<file path="config.mk">
export PLATFORM = asap7
export DESIGN_NAME = cic_decimator
export DESIGN_NICKNAME = d
export VERILOG_FILES = /design/src/rtl/cic_decimator.sv
export SDC_FILE = /design/constraint.sdc
export NUM_CORES = 2
export LEC_CHECK = 0
export ABC_AREA = 1
export CAP_MARGIN = 30
export CORE_UTILIZATION = 55
export CORNER = TC
export CTS_CLUSTER_DIAMETER = 20
export DETAILED_ROUTE_END_ITERATION = 10
export DONT_BUFFER_PORTS = 1
export GPL_ROUTABILITY_DRIVEN = 0
export PLACE_DENSITY = 0.83
export SYNTH_ARGS = -nofsm -noshare
export SYNTH_HDL_FRONTEND = slang
export SYNTH_SLANG_ARGS = --single-unit
</file>
<file path="constraint.sdc">
# times in ps, capacitances in fF
create_clock -name clk -period 2160 [get_ports clk]
set_input_delay 216 -clock clk [delete_from_list [all_inputs] [get_ports clk]]
set_output_delay 216 -clock clk [all_outputs]
set_load 2 [all_outputs]
</file>
<file path="src/rtl/cic_decimator.sv">
// cic_decimator: N-stage CIC decimator (differential delay 1) with identical,
// independent I and Q paths. Decimation R = 2^decim_log2, changeable at run
// time (a change flushes the filter state and restarts settling).
// Optional macro CIC_DECIMATOR_ROUND_EN: round half up before saturating;
// without it the scaled result is truncated (floor) and then saturated.
module cic_decimator #(
  parameter int DSZ       = 16,
  parameter int STAGES    = 4,
  parameter int LOG2_RMAX = 6
) (
  input  logic                  clk,
  input  logic                  reset,
  input  logic signed [DSZ-1:0] in_i,
  input  logic signed [DSZ-1:0] in_q,
  input  logic                  in_valid,
  input  logic [2:0]            decim_log2,
  output logic signed [DSZ-1:0] out_i,
  output logic signed [DSZ-1:0] out_q,
  output logic                  out_valid
);
  localparam int W   = DSZ + STAGES * LOG2_RMAX;
  localparam int SW  = $clog2(STAGES * LOG2_RMAX + 1);
  localparam int CW  = LOG2_RMAX;
  localparam int STW = $clog2(STAGES + 1);
  localparam logic [2:0]        MAX_LOG2 = 3'(LOG2_RMAX);
  localparam logic [STW-1:0]    SETTLED  = STW'(STAGES);
  localparam logic signed [W:0] SAT_HI   = (W+1)'(2**(DSZ-1) - 1);
  localparam logic signed [W:0] SAT_LO   = (W+1)'(-(2**(DSZ-1)));

  logic [2:0]           eff_log2;
  logic [2:0]           prev_log2_reg;
  logic [CW-1:0]        cnt_reg;
  logic [CW-1:0]        r_last;
  logic [SW-1:0]        shift_amt;
  logic [STW-1:0]       settle_reg;
  logic                 flush;
  logic                 strobe;
  logic signed [W-1:0]  comb_i;
  logic signed [W-1:0]  comb_q;

  // Map illegal decimation exponents onto R = 2.
  always_comb begin
    eff_log2 = decim_log2;
    if (decim_log2 == 3'd0 || decim_log2 > MAX_LOG2) eff_log2 = 3'd1;
  end

  assign r_last    = CW'((1 << eff_log2) - 1);
  assign shift_amt = SW'(STAGES * int'(eff_log2));
  // A flushing cycle discards its sample, so it can never strobe.
  assign flush     = (decim_log2 != prev_log2_reg);
  assign strobe    = in_valid && !flush && (cnt_reg == r_last);

  // Track the last sampled rate so a change can be detected one clk later.
  always_ff @(posedge clk) begin
    prev_log2_reg <= decim_log2;
  end

  // Accepted-sample counter 0..R-1; restarts on reset, flush or strobe.
  always_ff @(posedge clk) begin
    if (reset || flush) cnt_reg <= '0;
    else if (in_valid)  cnt_reg <= strobe ? '0 : cnt_reg + CW'(1);
  end

  // Integrator chain: each stage accumulates the previous stage's register.
  for (genvar gi = 0; gi < STAGES; gi++) begin : g_int
    logic signed [W-1:0] acc_i_reg, acc_q_reg;
    logic signed [W-1:0] src_i, src_q;
    if (gi == 0) begin : g_first
      assign src_i = W'(in_i);
      assign src_q = W'(in_q);
    end else begin : g_rest
      assign src_i = g_int[gi-1].acc_i_reg;
      assign src_q = g_int[gi-1].acc_q_reg;
    end
    // Wrapping accumulate on accepted samples only.
    always_ff @(posedge clk) begin
      if (reset || flush) begin
        acc_i_reg <= '0;
        acc_q_reg <= '0;
      end else if (in_valid) begin
        acc_i_reg <= acc_i_reg + src_i;
        acc_q_reg <= acc_q_reg + src_q;
      end
    end
  end

  // Comb chain at the low rate: y = x - x_delayed, delays advance on strobe.
  for (genvar gi = 0; gi < STAGES; gi++) begin : g_comb
    logic signed [W-1:0] dly_i_reg, dly_q_reg;
    logic signed [W-1:0] x_i, x_q, y_i, y_q;
    if (gi == 0) begin : g_first
      assign x_i = g_int[STAGES-1].acc_i_reg;
      assign x_q = g_int[STAGES-1].acc_q_reg;
    end else begin : g_rest
      assign x_i = g_comb[gi-1].y_i;
      assign x_q = g_comb[gi-1].y_q;
    end
    assign y_i = x_i - dly_i_reg;
    assign y_q = x_q - dly_q_reg;
    // Capture this stage's input as the next differential-delay sample.
    always_ff @(posedge clk) begin
      if (reset || flush) begin
        dly_i_reg <= '0;
        dly_q_reg <= '0;
      end else if (strobe) begin
        dly_i_reg <= x_i;
        dly_q_reg <= x_q;
      end
    end
  end

  assign comb_i = g_comb[STAGES-1].y_i;
  assign comb_q = g_comb[STAGES-1].y_q;

  // Remove the R^N gain, then clamp to the output range. One guard bit keeps
  // the rounding add from wrapping near full scale.
  function automatic logic signed [DSZ-1:0] scale(input logic signed [W-1:0] x,
                                                   input logic [SW-1:0] sh);
    logic signed [W:0] t;
    t = (W+1)'(x);
`ifdef CIC_DECIMATOR_ROUND_EN
    if (sh != '0) t = t + ((W+1)'(1) <<< (sh - SW'(1)));
`endif
    t = t >>> sh;
    if (t > SAT_HI) t = SAT_HI;
    if (t < SAT_LO) t = SAT_LO;
    return DSZ'(t);
  endfunction

  // Output register plus settling counter; first STAGES strobes are hidden.
  always_ff @(posedge clk) begin
    if (reset) begin
      out_i      <= '0;
      out_q      <= '0;
      out_valid  <= 1'b0;
      settle_reg <= '0;
    end else begin
      out_valid <= 1'b0;
      if (flush) begin
        settle_reg <= '0;
      end else if (strobe) begin
        if (settle_reg == SETTLED) begin
          out_i     <= scale(comb_i, shift_amt);
          out_q     <= scale(comb_q, shift_amt);
          out_valid <= 1'b1;
        end else begin
          settle_reg <= settle_reg + STW'(1);
        end
      end
    end
  end
endmodule

</file>
<file path="asap7_excerpts/config.mk">
# Excerpt of asap7/config.mk
# The design's config.mk overrides what is set with ?=.
export DONT_USE_CELLS          = *x1p*_ASAP7* *xp*_ASAP7*
export DONT_USE_CELLS          += SDF* ICG*
export IO_PLACER_H             ?= M4
export IO_PLACER_V             ?= M5
export MIN_ROUTING_LAYER       ?= M2
export MIN_CLK_ROUTING_LAYER   ?= M4
export MAX_ROUTING_LAYER       ?= M7
</file>
<file path="asap7_excerpts/tech.lef">
# Excerpt of asap7/lef/asap7_tech_1x_201209.lef
LAYER M1
  TYPE ROUTING ;
  DIRECTION VERTICAL ;
  PITCH 0.036 ;
  WIDTH 0.018 ;
END M1
LAYER M2
  TYPE ROUTING ;
  DIRECTION HORIZONTAL ;
  WIDTH 0.018 ;
  PITCH 0.045 0.036 ;
END M2
LAYER M3
  TYPE ROUTING ;
  DIRECTION VERTICAL ;
  PITCH 0.036 ;
  WIDTH 0.018 ;
END M3
LAYER M4
  TYPE ROUTING ;
  DIRECTION HORIZONTAL ;
  PITCH 0.048 ;
  WIDTH 0.024 ;
END M4
LAYER M5
  TYPE ROUTING ;
  DIRECTION VERTICAL ;
  PITCH 0.048 ;
  WIDTH 0.024 ;
END M5
LAYER M6
  TYPE ROUTING ;
  DIRECTION HORIZONTAL ;
  PITCH 0.064 ;
  WIDTH 0.032 ;
END M6
LAYER M7
  TYPE ROUTING ;
  DIRECTION VERTICAL ;
  PITCH 0.064 ;
  WIDTH 0.032 ;
  TYPE ROUTING ;
  DIRECTION VERTICAL ;
END M7
# Excerpt of asap7/lef/asap7sc7p5t_28_R_1x_220121a.lef
SITE asap7sc7p5t
  CLASS CORE ;
  SIZE 0.054 BY 0.270 ;
END asap7sc7p5t
</file>
<file path="asap7_excerpts/setRC.tcl">
# Excerpt of asap7/setRC.tcl
# Resistance in kohm and capacitance in fF, per um of wire. Final timing uses extracted values instead.
set_layer_rc -layer M2 -resistance 4.62311E-02 -capacitance 1.84542E-01
set_layer_rc -layer M3 -resistance 3.63251E-02 -capacitance 1.53955E-01
set_layer_rc -layer M4 -resistance 2.03083E-02 -capacitance 1.89434E-01
set_layer_rc -layer M5 -resistance 1.93005E-02 -capacitance 1.71593E-01
set_layer_rc -layer M6 -resistance 1.18619E-02 -capacitance 1.76146E-01
set_layer_rc -layer M7 -resistance 1.25311E-02 -capacitance 1.47030E-01
set_wire_rc -signal -resistance 3.23151E-02 -capacitance 1.73323E-01
set_wire_rc -clock -resistance 5.13971E-02 -capacitance 1.44549E-01
</file>
<file path="asap7_excerpts/cells.lib">
/* Parts of the Liberty data used for synthesis and timing (excerpt, values as in the source). It
   holds, for a selection of cell families, the type with the most total area after synthesis. It
   also covers part of the worst setup path after synthesis. Delay tables are given for some arcs of
   that path. Of an arc's conditions, only those that set its delay on the path are kept. Further
   tables are examples, with their first few index points only. All files have the units and
   conditions of the first. Other cells, attributes and tables are omitted. */
/* asap7/lib/NLDM/asap7sc7p5t_AO_RVT_TT_nldm_211120.lib.gz */
library (asap7sc7p5t_AO_RVT_TT_nldm_211120) {
  delay_model : table_lookup;
  capacitive_load_unit (1,ff);
  leakage_power_unit : "1pW";
  time_unit : "1ps";
  voltage_unit : "1V";
  nom_temperature : 25;
  nom_voltage : 0.7;
  operating_conditions (PVT_0P7V_25C) {
    process : 1;
    temperature : 25;
    voltage : 0.7;
  }
  lu_table_template (delay_template_7x7_x1) {
    variable_1 : input_net_transition;
    variable_2 : total_output_net_capacitance;
  }
  cell (AOI21x1_ASAP7_75t_R) {
    area : 0.11664;
    leakage_power () {
      value : 126.959;
    }
    pin (Y) {
      direction : output;
      function : "(!A1 * !B) + (!A2 * !B)";
      timing () {
        related_pin : "B";
        timing_sense : negative_unate;
        timing_type : combinational;
        when : "(A1 * !A2)";
        cell_fall (delay_template_7x7_x1) {
          index_1 ("5, 10, 20, 40, 80, 160, 320");
          index_2 ("0.36, 0.72, 1.44, 2.88, 5.76, 11.52, 23.04");
          values ( \
            "5.66255, 6.61559, 8.50153, 12.1318, 19.261, 33.4237, 61.4772", \
            "7.20458, 8.33107, 10.2108, 13.9394, 21.1245, 35.29, 63.1798", \
            "9.29622, 10.8268, 13.32, 17.3159, 24.5138, 38.6495, 66.651", \
            "12.1319, 14.1958, 17.6991, 23.159, 31.7754, 45.9512, 73.7929", \
            "15.9794, 18.7919, 23.5678, 31.1132, 42.687, 60.04, 88.3349", \
            "21.3126, 25.0905, 31.4873, 41.7535, 57.5629, 81.4215, 116.768", \
            "28.3117, 33.3363, 41.7719, 55.6859, 77.2908, 110.072, 158.361" \
          );
        }
      }
    }
    pin (A1) {
      direction : input;
      capacitance : 1.11252;
      rise_capacitance : 1.09883;
      fall_capacitance : 1.11252;
    }
    pin (A2) {
      direction : input;
      capacitance : 0.963289;
      rise_capacitance : 0.963289;
      fall_capacitance : 0.962465;
    }
    pin (B) {
      direction : input;
      capacitance : 1.13437;
      rise_capacitance : 1.13437;
      fall_capacitance : 1.1324;
    }
  }
}
/* asap7/lib/NLDM/asap7sc7p5t_OA_RVT_TT_nldm_211120.lib.gz */
library (asap7sc7p5t_OA_RVT_TT_nldm_211120) {
  cell (OAI21x1_ASAP7_75t_R) {
    area : 0.11664;
    leakage_power () {
      value : 140.085;
    }
    pin (Y) {
      direction : output;
      function : "(!A1 * !A2) + (!B)";
    }
    pin (A1) {
      direction : input;
      capacitance : 1.1124;
      rise_capacitance : 1.1124;
      fall_capacitance : 1.09705;
    }
    pin (A2) {
      direction : input;
      capacitance : 0.952497;
      rise_capacitance : 0.952497;
      fall_capacitance : 0.952422;
    }
    pin (B) {
      direction : input;
      capacitance : 1.25069;
      rise_capacitance : 1.24855;
      fall_capacitance : 1.25069;
    }
  }
}
/* asap7/lib/NLDM/asap7sc7p5t_SEQ_RVT_TT_nldm_220123.lib */
library (asap7sc7p5t_SEQ_RVT_TT_nldm_220123) {
  power_lut_template (passive_power_template_7x1) {
    variable_1 : input_transition_time;
  }
  cell (DFFHQNx1_ASAP7_75t_R) {
    area : 0.2916;
    leakage_power () {
      value : 229.737;
    }
    pin (QN) {
      direction : output;
      function : "IQN";
    }
    pin (CLK) {
      direction : input;
      capacitance : 0.474736;
      rise_capacitance : 0.474467;
      fall_capacitance : 0.474736;
      internal_power () {
        when : "(!D * !QN)";
        fall_power (passive_power_template_7x1) {
          index_1 ("5, 10, 20");
          values ( \
            "0.573837, 0.570405, 0.564506" \
          );
        }
      }
    }
    pin (D) {
      direction : input;
      capacitance : 0.558822;
      rise_capacitance : 0.558822;
      fall_capacitance : 0.555706;
    }
    ff (IQN,IQNN) {
      clocked_on : "CLK";
      next_state : "!D";
    }
  }
}
/* asap7/lib/NLDM/asap7sc7p5t_SIMPLE_RVT_TT_nldm_211120.lib.gz */
library (asap7sc7p5t_SIMPLE_RVT_TT_nldm_211120) {
  lu_table_template (delay_template_7x7_x1) {
    variable_1 : input_net_transition;
    variable_2 : total_output_net_capacitance;
  }
  cell (NOR2x1_ASAP7_75t_R) {
    area : 0.08748;
    leakage_power () {
      value : 82.0628;
    }
    pin (Y) {
      direction : output;
      function : "(!A * !B)";
      timing () {
        related_pin : "A";
        timing_sense : negative_unate;
        timing_type : combinational;
        cell_fall (delay_template_7x7_x1) {
          index_1 ("5, 10, 20, 40, 80, 160, 320");
          index_2 ("0.72, 1.44, 2.88, 5.76, 11.52, 23.04, 46.08");
          values ( \
            "8.83461, 11.2902, 16.0554, 25.5098, 44.2262, 81.657, 156.35", \
            "10.4794, 12.9493, 17.715, 27.2421, 45.9406, 83.2895, 157.99", \
            "13.661, 16.4268, 21.2972, 30.6636, 49.3392, 86.7716, 161.498", \
            "18.1092, 21.9899, 28.065, 37.7846, 56.781, 93.8669, 168.34", \
            "24.4864, 29.4085, 37.7984, 50.833, 71.2877, 108.57, 182.611", \
            "33.0952, 39.8485, 51.2644, 69.1063, 96.1583, 137.733, 211.773", \
            "45.3213, 54.3711, 69.6452, 93.8672, 130.264, 186.34, 269.013" \
          );
        }
      }
    }
    pin (A) {
      direction : input;
      capacitance : 1.00136;
      rise_capacitance : 0.963743;
      fall_capacitance : 1.00136;
    }
    pin (B) {
      direction : input;
      capacitance : 1.01718;
      rise_capacitance : 1.01718;
      fall_capacitance : 1.01471;
    }
  }
}
</file>
Use of the excerpt's cells after synthesis
{"lib_cell": "DFFHQNx1", "count": 685, "total_area_um2": 199.746}
{"lib_cell": "AOI21x1", "count": 1289, "total_area_um2": 150.349}
{"lib_cell": "OAI21x1", "count": 966, "total_area_um2": 112.674}
{"lib_cell": "NOR2x1", "count": 1208, "total_area_um2": 105.676}
{"lib_cell": "types not in the excerpt (45)", "count": 6474, "total_area_um2": 621.983}
{"lib_cell": "total", "count": 10622, "total_area_um2": 1190.428}

Worst setup path after synthesis, arc by arc
Ideal clock, no wire load.
{"block": "synth_launch", "path_type": "reg-to-reg", "launch_clock_arrival_ps": 0.0}
{"lib_cell": "DFFHQNx1", "arc": "CLK->QN", "edges": "rise->fall", "input_transition_ps": 0.0, "fanout": 5, "load_fF": 4.09, "cell_delay_ps": 62.4}
{"lib_cell": "INVx1", "arc": "A->Y", "edges": "fall->rise", "input_transition_ps": 42.6, "fanout": 3, "load_fF": 2.17, "cell_delay_ps": 25.1}
{"lib_cell": "NOR2x1", "arc": "B->Y", "edges": "rise->fall", "input_transition_ps": 29.4, "fanout": 2, "load_fF": 2.75, "cell_delay_ps": 22.3}
{"lib_cell": "FAx1", "arc": "CI->CON", "edges": "fall->rise", "input_transition_ps": 28.3, "fanout": 5, "load_fF": 4.34, "cell_delay_ps": 54.7}
{"lib_cell": "FAx1", "arc": "CON->SN", "edges": "rise->fall", "input_transition_ps": 97.6, "fanout": 2, "load_fF": 1.17, "cell_delay_ps": 29.9}
{"lib_cell": "INVx1", "arc": "A->Y", "edges": "fall->rise", "input_transition_ps": 38.0, "fanout": 1, "load_fF": 1.82, "cell_delay_ps": 22.1}
{"lib_cell": "FAx1", "arc": "A->CON", "edges": "rise->fall", "input_transition_ps": 25.7, "fanout": 1, "load_fF": 0.62, "cell_delay_ps": 19.3}
{"lib_cell": "INVx1", "arc": "A->Y", "edges": "fall->rise", "input_transition_ps": 24.3, "fanout": 2, "load_fF": 2.45, "cell_delay_ps": 20.8}
{"lib_cell": "FAx1", "arc": "CI->CON", "edges": "rise->fall", "input_transition_ps": 26.8, "fanout": 2, "load_fF": 1.58, "cell_delay_ps": 26.3}
{"lib_cell": "INVx1", "arc": "A->Y", "edges": "fall->rise", "input_transition_ps": 35.9, "fanout": 2, "load_fF": 2.11, "cell_delay_ps": 22.9}
{"lib_cell": "AOI21x1", "arc": "B->Y", "edges": "rise->fall", "input_transition_ps": 27.2, "fanout": 1, "load_fF": 0.95, "cell_delay_ps": 13.0}
{"lib_cell": "OAI21x1", "arc": "A2->Y", "edges": "fall->rise", "input_transition_ps": 16.8, "fanout": 6, "load_fF": 5.91, "cell_delay_ps": 33.8}
{"lib_cell": "[... 23 more ...]"}
{"lib_cell": "OAI21x1", "arc": "A1->Y", "edges": "fall->rise", "input_transition_ps": 23.1, "fanout": 2, "load_fF": 3.02, "cell_delay_ps": 25.3}
{"lib_cell": "NAND2x2", "arc": "A->Y", "edges": "rise->fall", "input_transition_ps": 35.3, "fanout": 6, "load_fF": 6.72, "cell_delay_ps": 22.0}
{"lib_cell": "AOI21x1", "arc": "A2->Y", "edges": "fall->rise", "input_transition_ps": 31.0, "fanout": 4, "load_fF": 4.82, "cell_delay_ps": 33.2}
{"lib_cell": "INVx3", "arc": "A->Y", "edges": "rise->fall", "input_transition_ps": 49.8, "fanout": 4, "load_fF": 4.50, "cell_delay_ps": 19.0}
{"lib_cell": "OAI21x1", "arc": "A1->Y", "edges": "fall->rise", "input_transition_ps": 21.3, "fanout": 2, "load_fF": 1.95, "cell_delay_ps": 20.4}
{"lib_cell": "NOR2x1", "arc": "A->Y", "edges": "rise->fall", "input_transition_ps": 26.5, "fanout": 1, "load_fF": 0.95, "cell_delay_ps": 16.1}
{"lib_cell": "NAND2x1", "arc": "A->Y", "edges": "fall->rise", "input_transition_ps": 16.0, "fanout": 1, "load_fF": 0.96, "cell_delay_ps": 15.3}
{"lib_cell": "NOR2x1", "arc": "A->Y", "edges": "rise->fall", "input_transition_ps": 16.8, "fanout": 1, "load_fF": 1.11, "cell_delay_ps": 14.1}
{"lib_cell": "AOI21x1", "arc": "A1->Y", "edges": "fall->rise", "input_transition_ps": 14.7, "fanout": 6, "load_fF": 5.96, "cell_delay_ps": 33.0}
{"lib_cell": "BUFx6f", "arc": "A->Y", "edges": "rise->rise", "input_transition_ps": 57.9, "fanout": 10, "load_fF": 9.52, "cell_delay_ps": 33.1}
{"lib_cell": "OAI21x1", "arc": "A2->Y", "edges": "rise->fall", "input_transition_ps": 19.5, "fanout": 1, "load_fF": 0.96, "cell_delay_ps": 11.8}
{"lib_cell": "AOI21x1", "arc": "A2->Y", "edges": "fall->rise", "input_transition_ps": 15.0, "fanout": 1, "load_fF": 0.56, "cell_delay_ps": 12.2}
{"block": "synth_capture", "arrival_time_ps": 1225.7, "required_time_ps": 2138.5, "slack_ps": 912.8}

==> reports/qor.yml <==
floorplanning:
  die_w_um: 48.5
  dieArea_um2: 2350
  ios: 71
  rows: 172
  die_h_um: 48.5
  design.core.area_um2: 2160
  initial_core_util_pct: 55.1
yosys:
  synth_warnings: 1
  yosysUniqueCellTypes: 49
  syn-instance-count: 10622
  yosysSeqAreaShare_pct: 16.8
  syn_avg_cell_area_um2: 0.112
  ys_ff_latch: 685
  async_flop_share_pct: 0
  syn-num-nets: 10704
  ys.flop_type: "DFFHQNx1"
  syn_area_um2: 1190
timing:
  max_freq_ghz: 0.714
  worst_pin_slew_ps: 365
  clock_skew_ps: 11.9
  tns_ps: 0
  relSlewSlack_pct: -14.2
  min_period_ps: 1401
  period_share_pct: 64.8
  drv_slew: 98
  rsz0062_at_grt: "false"
  setup_viol: 0
  hold_violations: 0
power_and_ir_drop:
  peakVddDrop_uv: 1830
  p_leak_nw: 1110
  power.density_nw_per_um2: 2790
cts:
  cts_tree: "built"
  cts_setup_buffers: 0
  root_buffer: "BUFx16f"
  clock_latency_ps: 95
  htree_num_levels: 2
  clock-sinks: 685
  clockBufferDepth: 3
  cts_buffers: 42
  cts_resized: 0
  cts_hold_buf: 0
  clk_pin_slew_ps: 17
routing:
  routed_wl_mm: 23.1
  wl_per_cell_um: 2.13
  vias: 86006
  routed-wl-m3_mm: 11.7
  routed-wl-m4_mm: 2.16
  drt-m2-wl_mm: 8.85
  drt_first_pass_iters: 4
  vias_per_cell: 7.96
  drc: 0
  ant_nets: 0
  drt_iter0_markers: 1379
  top_layer_used: "M5"
cells_and_area:
  instances_no_fill: 10805
  finalNetCount: 10426
  n_antenna_cell: 0
  drive_gt1_share_pct: 22.6
  area_growth_pct: 1.23
placed_design:
  hpwl_mm: 18.5
  portBuffers: 0
  dp.cells: 10727
critical_path:
  max_stage_delay_ps: 94
  slowest_stage: "FAx1"
  cp-start-kind: "register"
  worstSetupPathType: "reg2reg"
  end_kind: "register"
  required_ps: 2243
  critical_path_arrival_ps: 1484
  critPathMaxFanout: 8
grt:
  grt_usage_pct: 11.6
  grt_pass1_vias: 79951
  grt_pass1_wl_mm: 37.7
  grt-ovfl-total: 0
  grt_max_degree: 177
flow_run:
  drv_cap: 0
min_path:
  hold_path_class: "reg2reg"
run_status:
  violations: "slew limit"
  outcome: "finished, violations left"
==> critical path: cells and delay by family, from the launching register on <==
family / cells / cell delay (ps)
xor+xnor: 1 / 60
fa+ha+maj: 2 / 144
compound gates: 15 / 375
simple gates: 22 / 585
buf+inv: 6 / 131
flops: 1 / 80
==> kinds of logic after synthesis <==
family,synth area share (%)
flip-flops,16.8
buffers and inverters,7.69
adder cells (fa/ha/maj),1.11
AND/OR/NAND/NOR,27.3
XOR/XNOR,10.6
AO/OA/AOI/OAI,36.5
==> power breakdown <==
group | internal (mW) | switching (mW)
combinational | 0.875 | 1.73
clock | 0.224 | 0.148
sequential | 0.381 | 0.00568
total | 1.48 | 1.88
==> through the flow <==
stage / power (mW) / instance area, µm² / util, % / hold WS (ps) / setup slack, ps
floorplan: 2.74 / 1190 / - / 51.4 / 913
global placement: 2.95 / 1180 / 54.6 / 52.5 / 789
detailed placement: 2.99 / 1180 / 54.7 / 53.6 / 761
CTS: 3.35 / 1200 / 55.7 / 54.0 / 752
global route: 3.49 / 1210 / 55.8 / 55.5 / 699
finish: 3.36 / 1210 / 55.8 / 53.8 / 759
==> Yosys cell counts (8+ instances only) <==
master    instances  area share [%]
INVx1          1393             5.1
FAx1             44            0.75
OR3x1            90            0.66
NAND3x1         246             3.3
AOI22x1          17            0.21
BUFx3            29            0.21
AND3x1           91            0.67
DFFHQNx1        685              17
OR2x2            21            0.15
INVx3             8           0.049
AO221x1          46            0.56
AND2x2          410             3.0
XNOR2x2         258             3.5
OA21x2          617             5.3
NOR3x1          116             1.6
AOI211x1         24            0.35
XOR2x2          526             7.1
AO21x1          798             5.9
OAI21x1         966             9.5
BUFx4f            8           0.078
NOR2x2           68            0.83
OA211x2         176             1.7
MAJx2            32            0.35
NOR2x1         1208             8.9
BUFx2           303             1.9
INVx2            38            0.19
BUFx6f            8           0.098
AOI21x1        1289              13
OAI22x1          10            0.12
AO22x1           13            0.14
NAND2x2          63            0.77
NAND2x1         987             7.3
==> path summary, 6_finish.rpt <==
kind	startpoint	to	slack, ps	cells after the start
hold / removal	g_comb[1].dly_i_reg[2]	g_comb[1].dly_i_reg[2]	54	1
hold reg to reg	g_comb[1].dly_i_reg[2]	g_comb[1].dly_i_reg[2]	54	1
setup reg to reg	g_comb[0].x_q[0]	out_q[8]	759	46
setup / recovery	g_comb[0].x_q[0]	out_q[8]	759	46
==> cells in the final DEF, fill, tap and decap left out, types with 9 or more instances in the layout <==
master and count:
DFFHQNx1 685, BUFx4f 9, OR2x2 21, NAND2x2 63, AND3x1 91, NOR2x1 1208
NOR3x1 116, NOR2x2 68, MAJx2 32, NAND3x1 246, OR3x1 90, BUFx10 14
INVx2 39, INVx1 1387, XOR2x2 526, XNOR2x2 258, AOI22x1 17, AND2x2 410
AOI211x1 24, AOI21x1 1289, INVx3 15, BUFx3 14, AO21x1 795, AO221x1 46
OAI21x1 966, OA21x2 617, AO22x1 13, FAx1 44, OA211x2 176, BUFx24 46
NAND2x1 987, OAI22x1 10
==> layer usage <==
metal	vias up	track usage [%]
M1	34365	-
M2	47298	28.0
M3	4064	24.6
M4	279	1.82
M5	0	1.31
M6	0	0
M7	-	0
==> layout make-up <==
type | count | area (µm²)
fillers | 10325 | 954
multi-input cells | 8143 | 899
flip-flops and latches | 685 | 200
inverters | 1442 | 64.3
clock buffers | 63 | 21.5
well taps | 431 | 12.6
repair buffers | 30 | 5.95
clock inverters | 11 | 1.79
Note: power is estimated with default switching activity, not from simulation.
